[src/rtl/mem_port_arbiter_if.sv]
// rtl/mem_port_arbiter_if.sv - request/response link shared by fetch, data and memory ports
interface mem_port_arbiter_if #(
  parameter int ADDR_W = 32,
  parameter int DATA_W = 32
);
  logic              req;
  logic              we;
  logic [ADDR_W-1:0] addr;
  logic [DATA_W-1:0] wdata;
  logic [DATA_W-1:0] rdata;
  logic              done;

  modport master (output req, we, addr, wdata, input rdata, done);
  modport slave  (input req, we, addr, wdata, output rdata, done);
endinterface

[src/rtl/mem_port_arbiter.sv]
// rtl/mem_port_arbiter.sv - IF/DM arbiter for one single-ported memory, DM priority with IF anti-starvation
// Optional ack timeout/abort enabled by defining ARB_TIMEOUT_EN.
module mem_port_arbiter #(
  parameter int ADDR_W     = 32,
  parameter int DATA_W     = 32,
  parameter int STARVE_LIM = 3,
  parameter int TIMEOUT    = 16
) (
  input  logic                 clk,
  input  logic                 rst,
  mem_port_arbiter_if.slave    if_port,
  mem_port_arbiter_if.slave    dm_port,
  mem_port_arbiter_if.master   mem_port,
  output logic                 err,
  output logic                 stall_o
);

  typedef enum logic [1:0] {IDLE, BUSY_IF, BUSY_DM, DONE} state_t;

  localparam logic [3:0] LIM = 4'(STARVE_LIM);

  state_t            state, state_nxt;
  logic [3:0]        starve_cnt;
  logic              owner_dm;
  logic              we_q;
  logic [ADDR_W-1:0] addr_q;
  logic [DATA_W-1:0] wdata_q;
  logic [DATA_W-1:0] if_rdata_q;
  logic [DATA_W-1:0] dm_rdata_q;
  logic              if_win, dm_win, busy, ack, abort_now, if_done;

`ifdef ARB_TIMEOUT_EN
  localparam int TW = $clog2(TIMEOUT + 1);
  localparam logic [TW-1:0] TMAX = TW'(TIMEOUT - 1);
  logic [TW-1:0] tcnt;
  logic          aborted;
`endif

  always_comb begin
    if_win = if_port.req && (!dm_port.req || (starve_cnt >= LIM));
    dm_win = dm_port.req && !if_win;
    busy   = (state == BUSY_IF) || (state == BUSY_DM);
    ack    = busy && mem_port.done;
    abort_now = 1'b0;
`ifdef ARB_TIMEOUT_EN
    // A late ack in the expiry cycle still wins over the abort.
    abort_now = busy && !mem_port.done && (tcnt == TMAX);
`endif
  end

  always_ff @(posedge clk or negedge rst) begin
    if (!rst) state <= IDLE;
    else      state <= state_nxt;
  end

  always_comb begin
    state_nxt = state;
    case (state)
      IDLE: begin
        if (if_win)      state_nxt = BUSY_IF;
        else if (dm_win) state_nxt = BUSY_DM;
      end
      BUSY_IF, BUSY_DM: if (ack || abort_now) state_nxt = DONE;
      DONE:    state_nxt = IDLE;
      default: state_nxt = IDLE;
    endcase
  end

  always_comb begin
    if_done         = (state == DONE) && !owner_dm;
    mem_port.req    = busy;
    mem_port.we     = we_q;
    mem_port.addr   = addr_q;
    mem_port.wdata  = wdata_q;
    if_port.done    = if_done;
    if_port.rdata   = if_rdata_q;
    dm_port.done    = (state == DONE) && owner_dm;
    dm_port.rdata   = dm_rdata_q;
    stall_o         = if_port.req && !if_done;
`ifdef ARB_TIMEOUT_EN
    err             = (state == DONE) && aborted;
`else
    err             = 1'b0;
`endif
  end

  always_ff @(posedge clk or negedge rst) begin
    if (!rst) begin
      starve_cnt <= '0;
      owner_dm   <= 1'b0;
      we_q       <= 1'b0;
      addr_q     <= '0;
      wdata_q    <= '0;
      if_rdata_q <= '0;
      dm_rdata_q <= '0;
    end else begin
      if (state == IDLE) begin
        if (if_win) begin
          addr_q     <= if_port.addr;
          we_q       <= 1'b0;
          wdata_q    <= '0;
          owner_dm   <= 1'b0;
          starve_cnt <= '0;
        end else if (dm_win) begin
          addr_q   <= dm_port.addr;
          we_q     <= dm_port.we;
          wdata_q  <= dm_port.wdata;
          owner_dm <= 1'b1;
          if (if_port.req && (starve_cnt != 4'hF)) starve_cnt <= starve_cnt + 4'd1;
        end
      end
      if (ack && !we_q) begin
        if (owner_dm) dm_rdata_q <= mem_port.rdata;
        else          if_rdata_q <= mem_port.rdata;
      end
      if (abort_now) begin
        if (owner_dm) dm_rdata_q <= '0;
        else          if_rdata_q <= '0;
      end
    end
  end

`ifdef ARB_TIMEOUT_EN
  always_ff @(posedge clk or negedge rst) begin
    if (!rst) begin
      tcnt    <= '0;
      aborted <= 1'b0;
    end else begin
      if (state == IDLE) begin
        tcnt    <= '0;
        aborted <= 1'b0;
      end else if (busy && !mem_port.done) begin
        tcnt <= tcnt + 1'b1;
      end
      if (abort_now) aborted <= 1'b1;
    end
  end
`endif

endmodule

[src/flat_wrapper.sv]
// flat-port wrapper written by rule: the top's interface ports become plain ports
module mem_port_arbiter_flat 
#(
  parameter int ADDR_W     = 32,
  parameter int DATA_W     = 32,
  parameter int STARVE_LIM = 3,
  parameter int TIMEOUT    = 16
)
  (clk, rst, err, stall_o, if_port_req, if_port_we, if_port_addr, if_port_wdata, if_port_rdata, if_port_done, dm_port_req, dm_port_we, dm_port_addr, dm_port_wdata, dm_port_rdata, dm_port_done, mem_port_req, mem_port_we, mem_port_addr, mem_port_wdata, mem_port_rdata, mem_port_done);
  mem_port_arbiter_if #(.ADDR_W(ADDR_W), .DATA_W(DATA_W)) if_port_i ();
  mem_port_arbiter_if #(.ADDR_W(ADDR_W), .DATA_W(DATA_W)) dm_port_i ();
  mem_port_arbiter_if #(.ADDR_W(ADDR_W), .DATA_W(DATA_W)) mem_port_i ();
  input  logic clk;
  input  logic rst;
  output logic err;
  output logic stall_o;
  input wire logic [$bits(if_port_i.req)-1:0] if_port_req;
  input wire logic [$bits(if_port_i.we)-1:0] if_port_we;
  input wire logic [$bits(if_port_i.addr)-1:0] if_port_addr;
  input wire logic [$bits(if_port_i.wdata)-1:0] if_port_wdata;
  output wire logic [$bits(if_port_i.rdata)-1:0] if_port_rdata;
  output wire logic [$bits(if_port_i.done)-1:0] if_port_done;
  input wire logic [$bits(dm_port_i.req)-1:0] dm_port_req;
  input wire logic [$bits(dm_port_i.we)-1:0] dm_port_we;
  input wire logic [$bits(dm_port_i.addr)-1:0] dm_port_addr;
  input wire logic [$bits(dm_port_i.wdata)-1:0] dm_port_wdata;
  output wire logic [$bits(dm_port_i.rdata)-1:0] dm_port_rdata;
  output wire logic [$bits(dm_port_i.done)-1:0] dm_port_done;
  output wire logic [$bits(mem_port_i.req)-1:0] mem_port_req;
  output wire logic [$bits(mem_port_i.we)-1:0] mem_port_we;
  output wire logic [$bits(mem_port_i.addr)-1:0] mem_port_addr;
  output wire logic [$bits(mem_port_i.wdata)-1:0] mem_port_wdata;
  input wire logic [$bits(mem_port_i.rdata)-1:0] mem_port_rdata;
  input wire logic [$bits(mem_port_i.done)-1:0] mem_port_done;
  assign if_port_i.req = if_port_req;
  assign if_port_i.we = if_port_we;
  assign if_port_i.addr = if_port_addr;
  assign if_port_i.wdata = if_port_wdata;
  assign if_port_rdata = if_port_i.rdata;
  assign if_port_done = if_port_i.done;
  assign dm_port_i.req = dm_port_req;
  assign dm_port_i.we = dm_port_we;
  assign dm_port_i.addr = dm_port_addr;
  assign dm_port_i.wdata = dm_port_wdata;
  assign dm_port_rdata = dm_port_i.rdata;
  assign dm_port_done = dm_port_i.done;
  assign mem_port_req = mem_port_i.req;
  assign mem_port_we = mem_port_i.we;
  assign mem_port_addr = mem_port_i.addr;
  assign mem_port_wdata = mem_port_i.wdata;
  assign mem_port_i.rdata = mem_port_rdata;
  assign mem_port_i.done = mem_port_done;
  mem_port_arbiter #(.ADDR_W(ADDR_W), .DATA_W(DATA_W), .STARVE_LIM(STARVE_LIM), .TIMEOUT(TIMEOUT)) u_core (.clk(clk), .rst(rst), .if_port(if_port_i), .dm_port(dm_port_i), .mem_port(mem_port_i), .err(err), .stall_o(stall_o));
endmodule
[config.mk]
export PLATFORM = asap7
export DESIGN_NAME = mem_port_arbiter_flat
export DESIGN_NICKNAME = d
export VERILOG_FILES = /design/src/rtl/mem_port_arbiter_if.sv /design/src/rtl/mem_port_arbiter.sv /design/src/flat_wrapper.sv
export SDC_FILE = /design/constraint.sdc
export NUM_CORES = 1
export LEC_CHECK = 0
export BUFFER_PORTS_ARGS = -buffer_cell BUFx2_ASAP7_75t_R
export CELL_PAD_IN_SITES_DETAIL_PLACEMENT = 0
export CELL_PAD_IN_SITES_GLOBAL_PLACEMENT = 1
export CORE_ASPECT_RATIO = 0.75
export CORE_MARGIN = 1
export CORE_UTILIZATION = 40
export CORNER = TC
export CTS_CLUSTER_DIAMETER = 15
export DETAILED_ROUTE_END_ITERATION = 8
export PLACE_DENSITY_LB_ADDON = 0.15
export SYNTH_ARGS = -nofsm -noshare
export SYNTH_HDL_FRONTEND = slang
export SYNTH_SLANG_ARGS = --single-unit
export TNS_END_PERCENT = 50
[constraint.sdc]
# times in ps, capacitances in fF
create_clock -name clk -period 305 [get_ports clk]
set_clock_uncertainty 10 [all_clocks]
set_input_delay 0 -clock clk [delete_from_list [all_inputs] [get_ports clk]]
set_output_delay 0 -clock clk [all_outputs]
set_load 1 [all_outputs]
==> results.json, run 1 <==
{
  "cp_data_required_time_ps": 371,
  "yosysTopAreaCellShare_pct": 49.0,
  "rr_worst_depth": 6,
  "clkTransAtPathRegs_ps": 15,
  "grt.overflow.total": 0,
  "violations": "hold timing",
  "worst_slack_ps": 6.61,
  "final_antenna_net_count": 0,
  "synth_commonest_cells": "INVx1 (137), DFFASRHQNx1 (136), OA21x2 (66)",
  "slew_violations": 0,
  "syn-instance-count": 729,
  "grt_pass1_wl_mm": 4.59,
  "synth_ff_type": "DFFASRHQNx1",
  "holdWs_ps": -2.15,
  "reg2reg_from": "u_core.state[0]",
  "die_h_um": 16.1,
  "finalHoldViolCount": 5,
  "routed_wl_mm": 3.27,
  "grt_pass1_vias": 9119,
  "cts_max_level": 4,
  "cts_tree": "done",
  "tightest_slew_ps": 252,
  "worst_ep_arrival_time_ps": 365,
  "synth_top_area_cell": "DFFASRHQNx1",
  "async_reset_ff_share_pct": 100,
  "synth_area_sq_um": 105,
  "diodes": 0,
  "power.internal_w": 0.00213,
  "pre_cts_ws_ps": 40.7,
  "path_class": "reg2reg",
  "critPathMaxFanout": 42,
  "clockPowerShare_pct": 16.9,
  "crit_path_end_kind": "flop",
  "nNetsFinal": 1814,
  "grt_max_degree": 53,
  "area_growth_pct": 66.0,
  "clock-sinks": 136,
  "cts-root-buf": "BUFx4",
  "layout-drive-gt1-share_pct": 60.9,
  "grt_use_total_pct": 10.7,
  "setup_tns_ps": 0,
  "synth.area.top_cells": "DFFASRHQNx1 (49%), OA21x2 (6.4%), INVx1 (5.7%), AO22x1 (4.6%), AO22x2 (3.9%)",
  "place_congestion": 0.567,
  "ys_ff_latch": 136,
  "avgSynthCellArea_sq_um": 0.144,
  "num_io_pins": 301,
  "start_util_pct": 40.9,
  "power_density_nw_per_um2": 18700,
  "timing.fmax_mhz": 3350,
  "power_w": 0.00327,
  "slew_headroom_pct": 21.4,
  "hp-class": "in2reg",
  "peakVddDrop_mv": 6.85,
  "r2r-end": "u_core.mem_port.addr[4]",
  "clock_latency_ps": 84,
  "yosysMostFrequentCell": "INVx1",
  "numPortBuffers": 266,
  "die_w_um": 20.7,
  "p_sw_w": 0.00114,
  "coreArea_sq_um": 257,
  "route.detailed.drc": 0,
  "place_hpwl_mm": 1.89,
  "vias_per_cell": 6.33,
  "period_share_pct": 97.8,
  "vias": 11100,
  "cp-start-kind": "flop",
  "wl_per_cell_um": 1.86,
  "clockBufferDepth": 2,
  "min_path_cells": 6,
  "critPathCapture": "u_core.mem_port.addr[4]",
  "sw_frac_of_total_pct": 34.8,
  "yosys_warnings": 1,
  "setup_viol": 0,
  "seq_power_share_pct": 29.6,
  "cts-buffers-inserted": 17,
  "cap_viol_max_count": 0,
  "fin_crit_ps": 298,
  "outcome": "finished, violations left",
  "crit_start": "u_core.state[0]",
  "synth-seq-area-share_pct": 49.0,
  "dr.pass1.iters": 4,
  "rrSetupSlack_ps": 7,
  "die_area_sq_um": 333,
  "cellLeakagePower_nw": 133,
  "core.rowCount": 51,
  "drtIter0Drc": 302,
  "synth_cell_types": 29,
  "pwr-share-comb_pct": 53.6
}
## stage by stage
step	area, sq um	utilization [%]	std cells	hold slack [ps]
floorplan	111	-	864	-31.2
global placement	130	50.4	1187	20.9
CTS	153	59.5	1466	-58.0
finish	175	67.9	1762	-2.15
detailed placement	130	50.4	1187	20.9
global route	175	67.9	1762	-7.22
## sequential cells by signal (all words and copies together) (netlist names)
register,cells
u_core.mem_port.we,1
u_core.state,2
u_core.mem_port.addr,32
u_core.if_port.rdata,32
u_core.owner_dm,1
u_core.dm_port.rdata,32
u_core.starve_cnt,4
u_core.mem_port.wdata,32
## cell usage in the layout, fill, tap and decap left out
cell	count
AO22x2	28
BUFx2	809
AOI21x1	2
BUFx4	2
XNOR2x2	1
OR2x2	3
BUFx6f	8
BUFx3	18
TIELOx1	1
AND2x2	35
OR3x2	1
BUFx10	21
OA21x2	66
AO22x1	37
AO221x1	26
AND3x1	37
DFFASRHQNx1	136
INVx4	1
OA211x2	1
AND3x4	1
NAND2x1	2
AO221x2	7
INVx1	137
BUFx4f	1
INVx3	4
BUFx8	4
AND4x1	32
OR3x1	1
NOR2x1	36
OR4x1	32
AO21x1	34
TIEHIx1	136
## per-layer routing
metal | GRT usage (%) | routed length (um) | vias to the layer above
M6 | 0 | 0 | 0
M5 | 3.85 | 141 | 0
M7 | 0 | 0 | -
M2 | 24.9 | 1160 | 5926
M4 | 4.90 | 404 | 164
M1 | - | - | 4187
M3 | 19.6 | 1570 | 870
## repair_timing
action                                 in CTS  in global routing
gates resized for setup                     0                  2
setup buffers                               0                  2
endpoints found under the hold margin     203                 89
setup endpoints to repair                   0                 15
hold buffers                              247                294
## worst min-delay path by stage
stage                      start                   endpoint  slack, ps
2_1_floorplan                rst    u_core.dm_port.rdata[0]        -31
3_3_place_gp       mem_port_done            u_core.state[0]         21
3_5_place_dp       mem_port_done            u_core.state[0]         21
4_1_cts        dm_port_wdata[20]  u_core.mem_port.wdata[20]        -58
5_1_grt         if_port_addr[27]   u_core.mem_port.addr[27]         -7
6_report        if_port_addr[27]   u_core.mem_port.addr[27]         -2
## cell families (layout without fill, tap and decap cells)
logic type | Yosys count | count (layout) | synth area share [%]
buf+inv | 209 | 1005 | 12.1
compound gates | 201 | 201 | 22.7
simple gates | 180 | 180 | 16.0
flops | 136 | 136 | 49.0
other cells | 2 | 137 | 0.0831
xor+xnor | 1 | 1 | 0.152
## power by group through the flow
stage	Combinational, W	Sequential, W	Clock [W]
after CTS	0.00158	0.000963	0.000556
final	0.00175	0.000965	0.000552
after floorplan	0.00108	0.000957	0
after global routing	0.00183	0.000977	0.000572
after global placement	0.00142	0.000970	0
after detailed placement	0.00142	0.000971	0
## final cells by class
type	instances	area, sq um
clock inverter	4	0.306
fill	1375	82.5
timing repair buffer	835	61.9
sequential	136	51.6
clock buffer	28	5.10
tap	102	2.97
tie	137	5.99
multi-input combinational	382	40.9
inverter	138	6.07
## worst max-delay path, stage by stage, from the launching register on
cell         delay, ps
DFFASRHQNx1         72
OA211x2             63
BUFx6f              36
AND3x1              29
BUFx2               18
AO221x1             28
BUFx2               20
Power figures use the tool's default switching activity.
==> inputs of run 2 (changes only) <==
- PLACE_DENSITY_LB_ADDON: 0.15 -> 0.1
==> results.json, run 2 (same netlist as run 1, synthesis figures left out) <==
{
  "cap_viol_max_count": 0,
  "grt.overflow.total": 0,
  "fin_crit_ps": 312,
  "crit_path_end_kind": "flop",
  "wl_m4_um": 416,
  "vias": 10800,
  "instances_no_fill": 1754,
  "hp-class": "in2reg",
  "fillers": 1441,
  "setup_viol": 22,
  "peakVddDrop_mv": 6.01,
  "area_growth_pct": 65.5,
  "setup_tns_ps": -77.6,
  "nNetsFinal": 1806,
  "power_density_nw_per_um2": 19100,
  "clockPowerShare_pct": 16.8,
  "wl_per_cell_um": 1.82,
  "layout-drive-gt1-share_pct": 60.7,
  "clkTransAtPathRegs_ps": 14,
  "grt_pass1_wl_mm": 4.58,
  "grt_max_degree": 72,
  "worst_ep_arrival_time_ps": 377,
  "core.rowCount": 51,
  "final_common_cell": "BUFx2",
  "final_antenna_net_count": 0,
  "die_w_um": 20.7,
  "m3_length_mm": 1.52,
  "cts-root-buf": "BUFx4",
  "slew_violations": 0,
  "clockBufferDepth": 2,
  "placedInstanceArea_sq_um": 129,
  "place_hpwl_mm": 1.87,
  "timing.fmax_mhz": 3210,
  "drtIter0Drc": 283,
  "mostFrequentLayoutCells": "BUFx2 (806), INVx1 (137), DFFASRHQNx1 (136), TIEHIx1 (136), OA21x2 (66)",
  "period_share_pct": 102,
  "slew_headroom_pct": 29.2,
  "wirelength_m2_mm": 1.10,
  "diodes": 0,
  "holdWs_ps": 3.69,
  "die_h_um": 16.1,
  "numPlacedInstances": 1183,
  "grt_pass1_vias": 8870,
  "pwr-share-comb_pct": 54.2,
  "route.detailed.drc": 0,
  "place_congestion": 0.548,
  "p_sw_w": 0.00114,
  "final_cell_area_sq_um": 174,
  "sw_frac_of_total_pct": 34.5,
  "cp-start-kind": "flop",
  "cellLeakagePower_nw": 133,
  "outcome": "finished, violations left",
  "num_io_pins": 301,
  "cts_setup_buffers": 0,
  "die_area_sq_um": 333,
  "clock_latency_ps": 83,
  "cp_data_required_time_ps": 371,
  "worst_slack_ps": -6.55,
  "tightest_slew_ps": 227,
  "cts_max_level": 4,
  "dr.pass1.iters": 4,
  "grt_use_total_pct": 10.7,
  "vias_per_cell": 6.17,
  "finalHoldViolCount": 0,
  "routed_wl_mm": 3.19,
  "path_class": "reg2reg",
  "numPortBuffers": 266,
  "final_core_util_pct": 67.7,
  "cts-buffers-inserted": 17,
  "critPathMaxFanout": 71,
  "start_util_pct": 40.9,
  "power.internal_w": 0.00218,
  "coreArea_sq_um": 257,
  "violations": "setup timing",
  "clock-sinks": 136,
  "cts_tree": "done",
  "seq_power_share_pct": 29.0
}
-- run 2: critical path, cell delays in order (launching register included) --
cell         delay (ps)
DFFASRHQNx1          65
OA211x2              54
BUFx10               34
AND2x2               43
BUFx2                19
AO22x2               25
BUFx2                19
-- run 2: worst paths after layout --
| path | from | endpoint | slack, ps | depth (start not counted) |
|---|---|---|---|---|
| setup / recovery | u_core.state[1] | u_core.mem_port.wdata[27] | -7 | 6 |
| hold / removal | mem_port_rdata[18] | u_core.dm_port.rdata[18] | 4 | 6 |
| setup reg to reg | u_core.state[1] | u_core.mem_port.wdata[27] | -7 | 6 |
| hold reg to reg | u_core.starve_cnt[2] | u_core.starve_cnt[2] | 50 | 1 |
| max in group asynchronous | rst | u_core.if_port.rdata[1] | 213 | 5 |
| min in group asynchronous | rst | u_core.mem_port.addr[24] | 5 | 6 |
-- run 2: final cells by class --
type / instances / area (sq um) / area share [%]
inverters: 138 / 6.07 / 3.48
repair buffers: 827 / 61.2 / 35.1
tie cells: 137 / 5.99 / 3.44
clock inverters: 4 / 0.292 / 0.167
well taps: 102 / 2.97 / 1.71
flip-flops and latches: 136 / 51.6 / 29.6
clock buffers: 28 / 5.21 / 2.99
multi-input cells: 382 / 40.9 / 23.5
-- run 2: stage by stage --
step                      power [W]  setup WS, ps
after floorplan             0.00203          58.2
after global placement      0.00238          46.4
after detailed placement    0.00238          43.9
after CTS                   0.00311          10.1
after global routing        0.00344         -3.49
final                       0.00332         -6.55
-- run 2: repair_timing --
action,in CTS,in global routing
resized for setup,0,3
setup endpoints to repair,0,15
hold buffers,245,294
endpoints found under the hold margin,211,83
-- run 2: power by group through the flow --
| stage | clock [W] | combinational (W) | sequential, W |
|---|---|---|---|
| after floorplan | 0 | 0.00108 | 0.000957 |
| after global placement | 0 | 0.00141 | 0.000969 |
| after detailed placement | 0 | 0.00141 | 0.000970 |
| after CTS | 0.000564 | 0.00158 | 0.000961 |
| after global routing | 0.000580 | 0.00189 | 0.000973 |
| final | 0.000558 | 0.00180 | 0.000963 |
-- run 2: metal layers --
metal	global-route usage (%)	up-vias
M7	0	-
M6	0	0
M5	3.64	2
M4	5.26	164
M3	19.9	815
M2	24.2	5676
M1	-	4171
==> inputs of run 3 (changes only) <==
- ABC_AREA: unset -> 1
- SLEW_MARGIN: unset -> 20
==> results.json, run 3 <==
{
  "outcome": "finished, violations left",
  "violations": "hold timing",
  "synth_ff_type": "DFFASRHQNx1",
  "clockBufferDepth": 2,
  "grt.overflow.total": 0,
  "clock-sinks": 136,
  "cp-start-kind": "flop",
  "layout-drive-gt1-share_pct": 54.6,
  "dr.pass1.iters": 4,
  "die_w_um": 21.2,
  "fillers": 1466,
  "critPathMaxFanout": 32,
  "clock_latency_ps": 83,
  "cts-buffers-inserted": 17,
  "routed_wl_mm": 3.05,
  "clkTransAtPathRegs_ps": 15,
  "wl_m4_um": 304,
  "cts_max_level": 4,
  "synth_top_area_cell": "DFFASRHQNx1",
  "async_reset_ff_share_pct": 100,
  "pwr-share-comb_pct": 56.6,
  "m3_length_mm": 1.51,
  "drtIter0Drc": 73,
  "fin_crit_ps": 302,
  "final_antenna_net_count": 0,
  "cap_viol_max_count": 0,
  "period_share_pct": 98.9,
  "vias": 10400,
  "holdWs_ps": -21.9,
  "slew_headroom_pct": 33.1,
  "yosysTopAreaCellShare_pct": 46.8,
  "synth_commonest_cells": "INVx1 (170), DFFASRHQNx1 (136), AOI21x1 (131)",
  "cts-root-buf": "BUFx4",
  "numPlacedInstances": 1261,
  "place_congestion": 0.539,
  "num_io_pins": 301,
  "synth-seq-area-share_pct": 46.8,
  "cellLeakagePower_nw": 136,
  "sw_frac_of_total_pct": 40.1,
  "final_common_cell": "BUFx2",
  "yosys_warnings": 1,
  "synth.area.top_cells": "DFFASRHQNx1 (47%), AOI21x1 (14%), NOR2x1 (8.7%), NOR2x2 (7.9%), INVx1 (6.7%)",
  "grt_max_degree": 44,
  "finalHoldViolCount": 31,
  "wl_per_cell_um": 1.64,
  "hp-class": "in2reg",
  "die_h_um": 16.4,
  "tightest_slew_ps": 214,
  "ys_ff_latch": 136,
  "core.rowCount": 52,
  "avgSynthCellArea_sq_um": 0.143,
  "yosysMostFrequentCell": "INVx1",
  "mostFrequentLayoutCells": "BUFx2 (840), INVx1 (170), DFFASRHQNx1 (136), TIEHIx1 (136), AOI21x1 (131)",
  "synth_area_sq_um": 110,
  "clockPowerShare_pct": 15.3,
  "grt_pass1_wl_mm": 4.32,
  "slew_violations": 0,
  "route.detailed.drc": 0,
  "seq_power_share_pct": 28.1,
  "start_util_pct": 41.0,
  "place_hpwl_mm": 1.86,
  "wirelength_m2_mm": 1.11,
  "p_sw_w": 0.00141,
  "vias_per_cell": 5.60,
  "numPortBuffers": 266,
  "instances_no_fill": 1863,
  "worst_ep_arrival_time_ps": 356,
  "timing.fmax_mhz": 3320,
  "crit_path_end_kind": "flop",
  "power_density_nw_per_um2": 19100,
  "area_growth_pct": 66.6,
  "nNetsFinal": 1916,
  "diodes": 0,
  "path_class": "reg2reg",
  "setup_tns_ps": 0,
  "synth_cell_types": 25,
  "grt_use_total_pct": 9.77,
  "cts_tree": "done",
  "grt_pass1_vias": 8824,
  "setup_viol": 0,
  "coreArea_sq_um": 268,
  "cp_data_required_time_ps": 359,
  "syn-instance-count": 772,
  "die_area_sq_um": 346,
  "peakVddDrop_mv": 5.95,
  "power.internal_w": 0.00210
}
## run 3: worst paths after layout
check | depth (start not counted) | end | slack [ps] | from
max | 7 | u_core.if_port.rdata[6] | 3 | u_core.state[1]
min | 6 | u_core.mem_port.addr[28] | -22 | dm_port_addr[28]
max reg2reg | 7 | u_core.if_port.rdata[6] | 3 | u_core.state[1]
min reg2reg | 1 | u_core.starve_cnt[3] | 57 | u_core.starve_cnt[3]
max in group asynchronous | 5 | u_core.mem_port.addr[12] | 216 | rst
min in group asynchronous | 6 | u_core.dm_port.rdata[20] | 7 | rst
## run 3: power by group through the flow
stage / sequential, W / clock [W] / combinational [W]
global placement: 0.00100 / 0 / 0.00167
finish: 0.000989 / 0.000537 / 0.00199
global route: 0.00100 / 0.000558 / 0.00210
CTS: 0.000989 / 0.000546 / 0.00186
floorplan: 0.000990 / 0 / 0.00130
detailed placement: 0.00100 / 0 / 0.00168
## run 3: critical path, stage by stage (launching register included)
cell         delay, ps
DFFASRHQNx1         77
XOR2x2              49
NAND3x1             18
BUFx8               43
NOR2x1              21
BUFx2               26
NOR2x2              10
BUFx2               19
## run 3: per-stage QoR
step           cell area [sq um]  utilization [%]  setup slack [ps]  total power [W]
2_1_floorplan                116                -              48.8          0.00229
5_1_grt                      184             68.4             -6.12          0.00366
3_3_place_gp                 136             50.8              25.6          0.00267
4_1_cts                      161             59.9              8.47          0.00339
3_5_place_dp                 136             50.8              24.5          0.00268
6_report                     184             68.4              3.48          0.00351
## run 3: kinds of logic after synthesis
| family | after synthesis | share of synthesized area (%) |
|---|---|---|
| xor gates and xnor gates | 1 | 0.146 |
| DFF | 136 | 46.8 |
| other | 2 | 0.0794 |
| buffers and inverters | 211 | 11.4 |
| AOI/OAI and AO/OA | 171 | 18.2 |
| and+or+nand+nor | 251 | 23.4 |
## run 3: timing repair
action	in CTS	in global routing
resized for setup	0	2
hold endpoints to repair	272	134
hold buffers	260	311
endpoints found under the setup margin	1	6
pin swaps	0	1
cloned	0	0
setup buffers	1	1
## run 3: per-layer routing
| layer | up-vias | part of all wire (%) | global-route usage (%) |
|---|---|---|---|
| M4 | 155 | 10 | 3.89 |
| M2 | 5538 | 36 | 21.8 |
| M1 | 4104 | - | - |
| M3 | 642 | 50 | 19.0 |
| M7 | - | 0 | 0 |
| M5 | 0 | 4.2 | 3.33 |
| M6 | 0 | 0 | 0 |
## run 3: cell type report
cell class / count / area, sq um / area share, %
Timing Repair Buffer: 863 / 64.3 / 35.0
Sequential cell: 136 / 51.6 / 28.1
Multi-Input combinational cell: 423 / 45.9 / 25.0
Inverter: 171 / 7.49 / 4.08
Tie cell: 137 / 5.99 / 3.27
Clock buffer: 29 / 5.18 / 2.82
Tap cell: 104 / 3.03 / 1.65
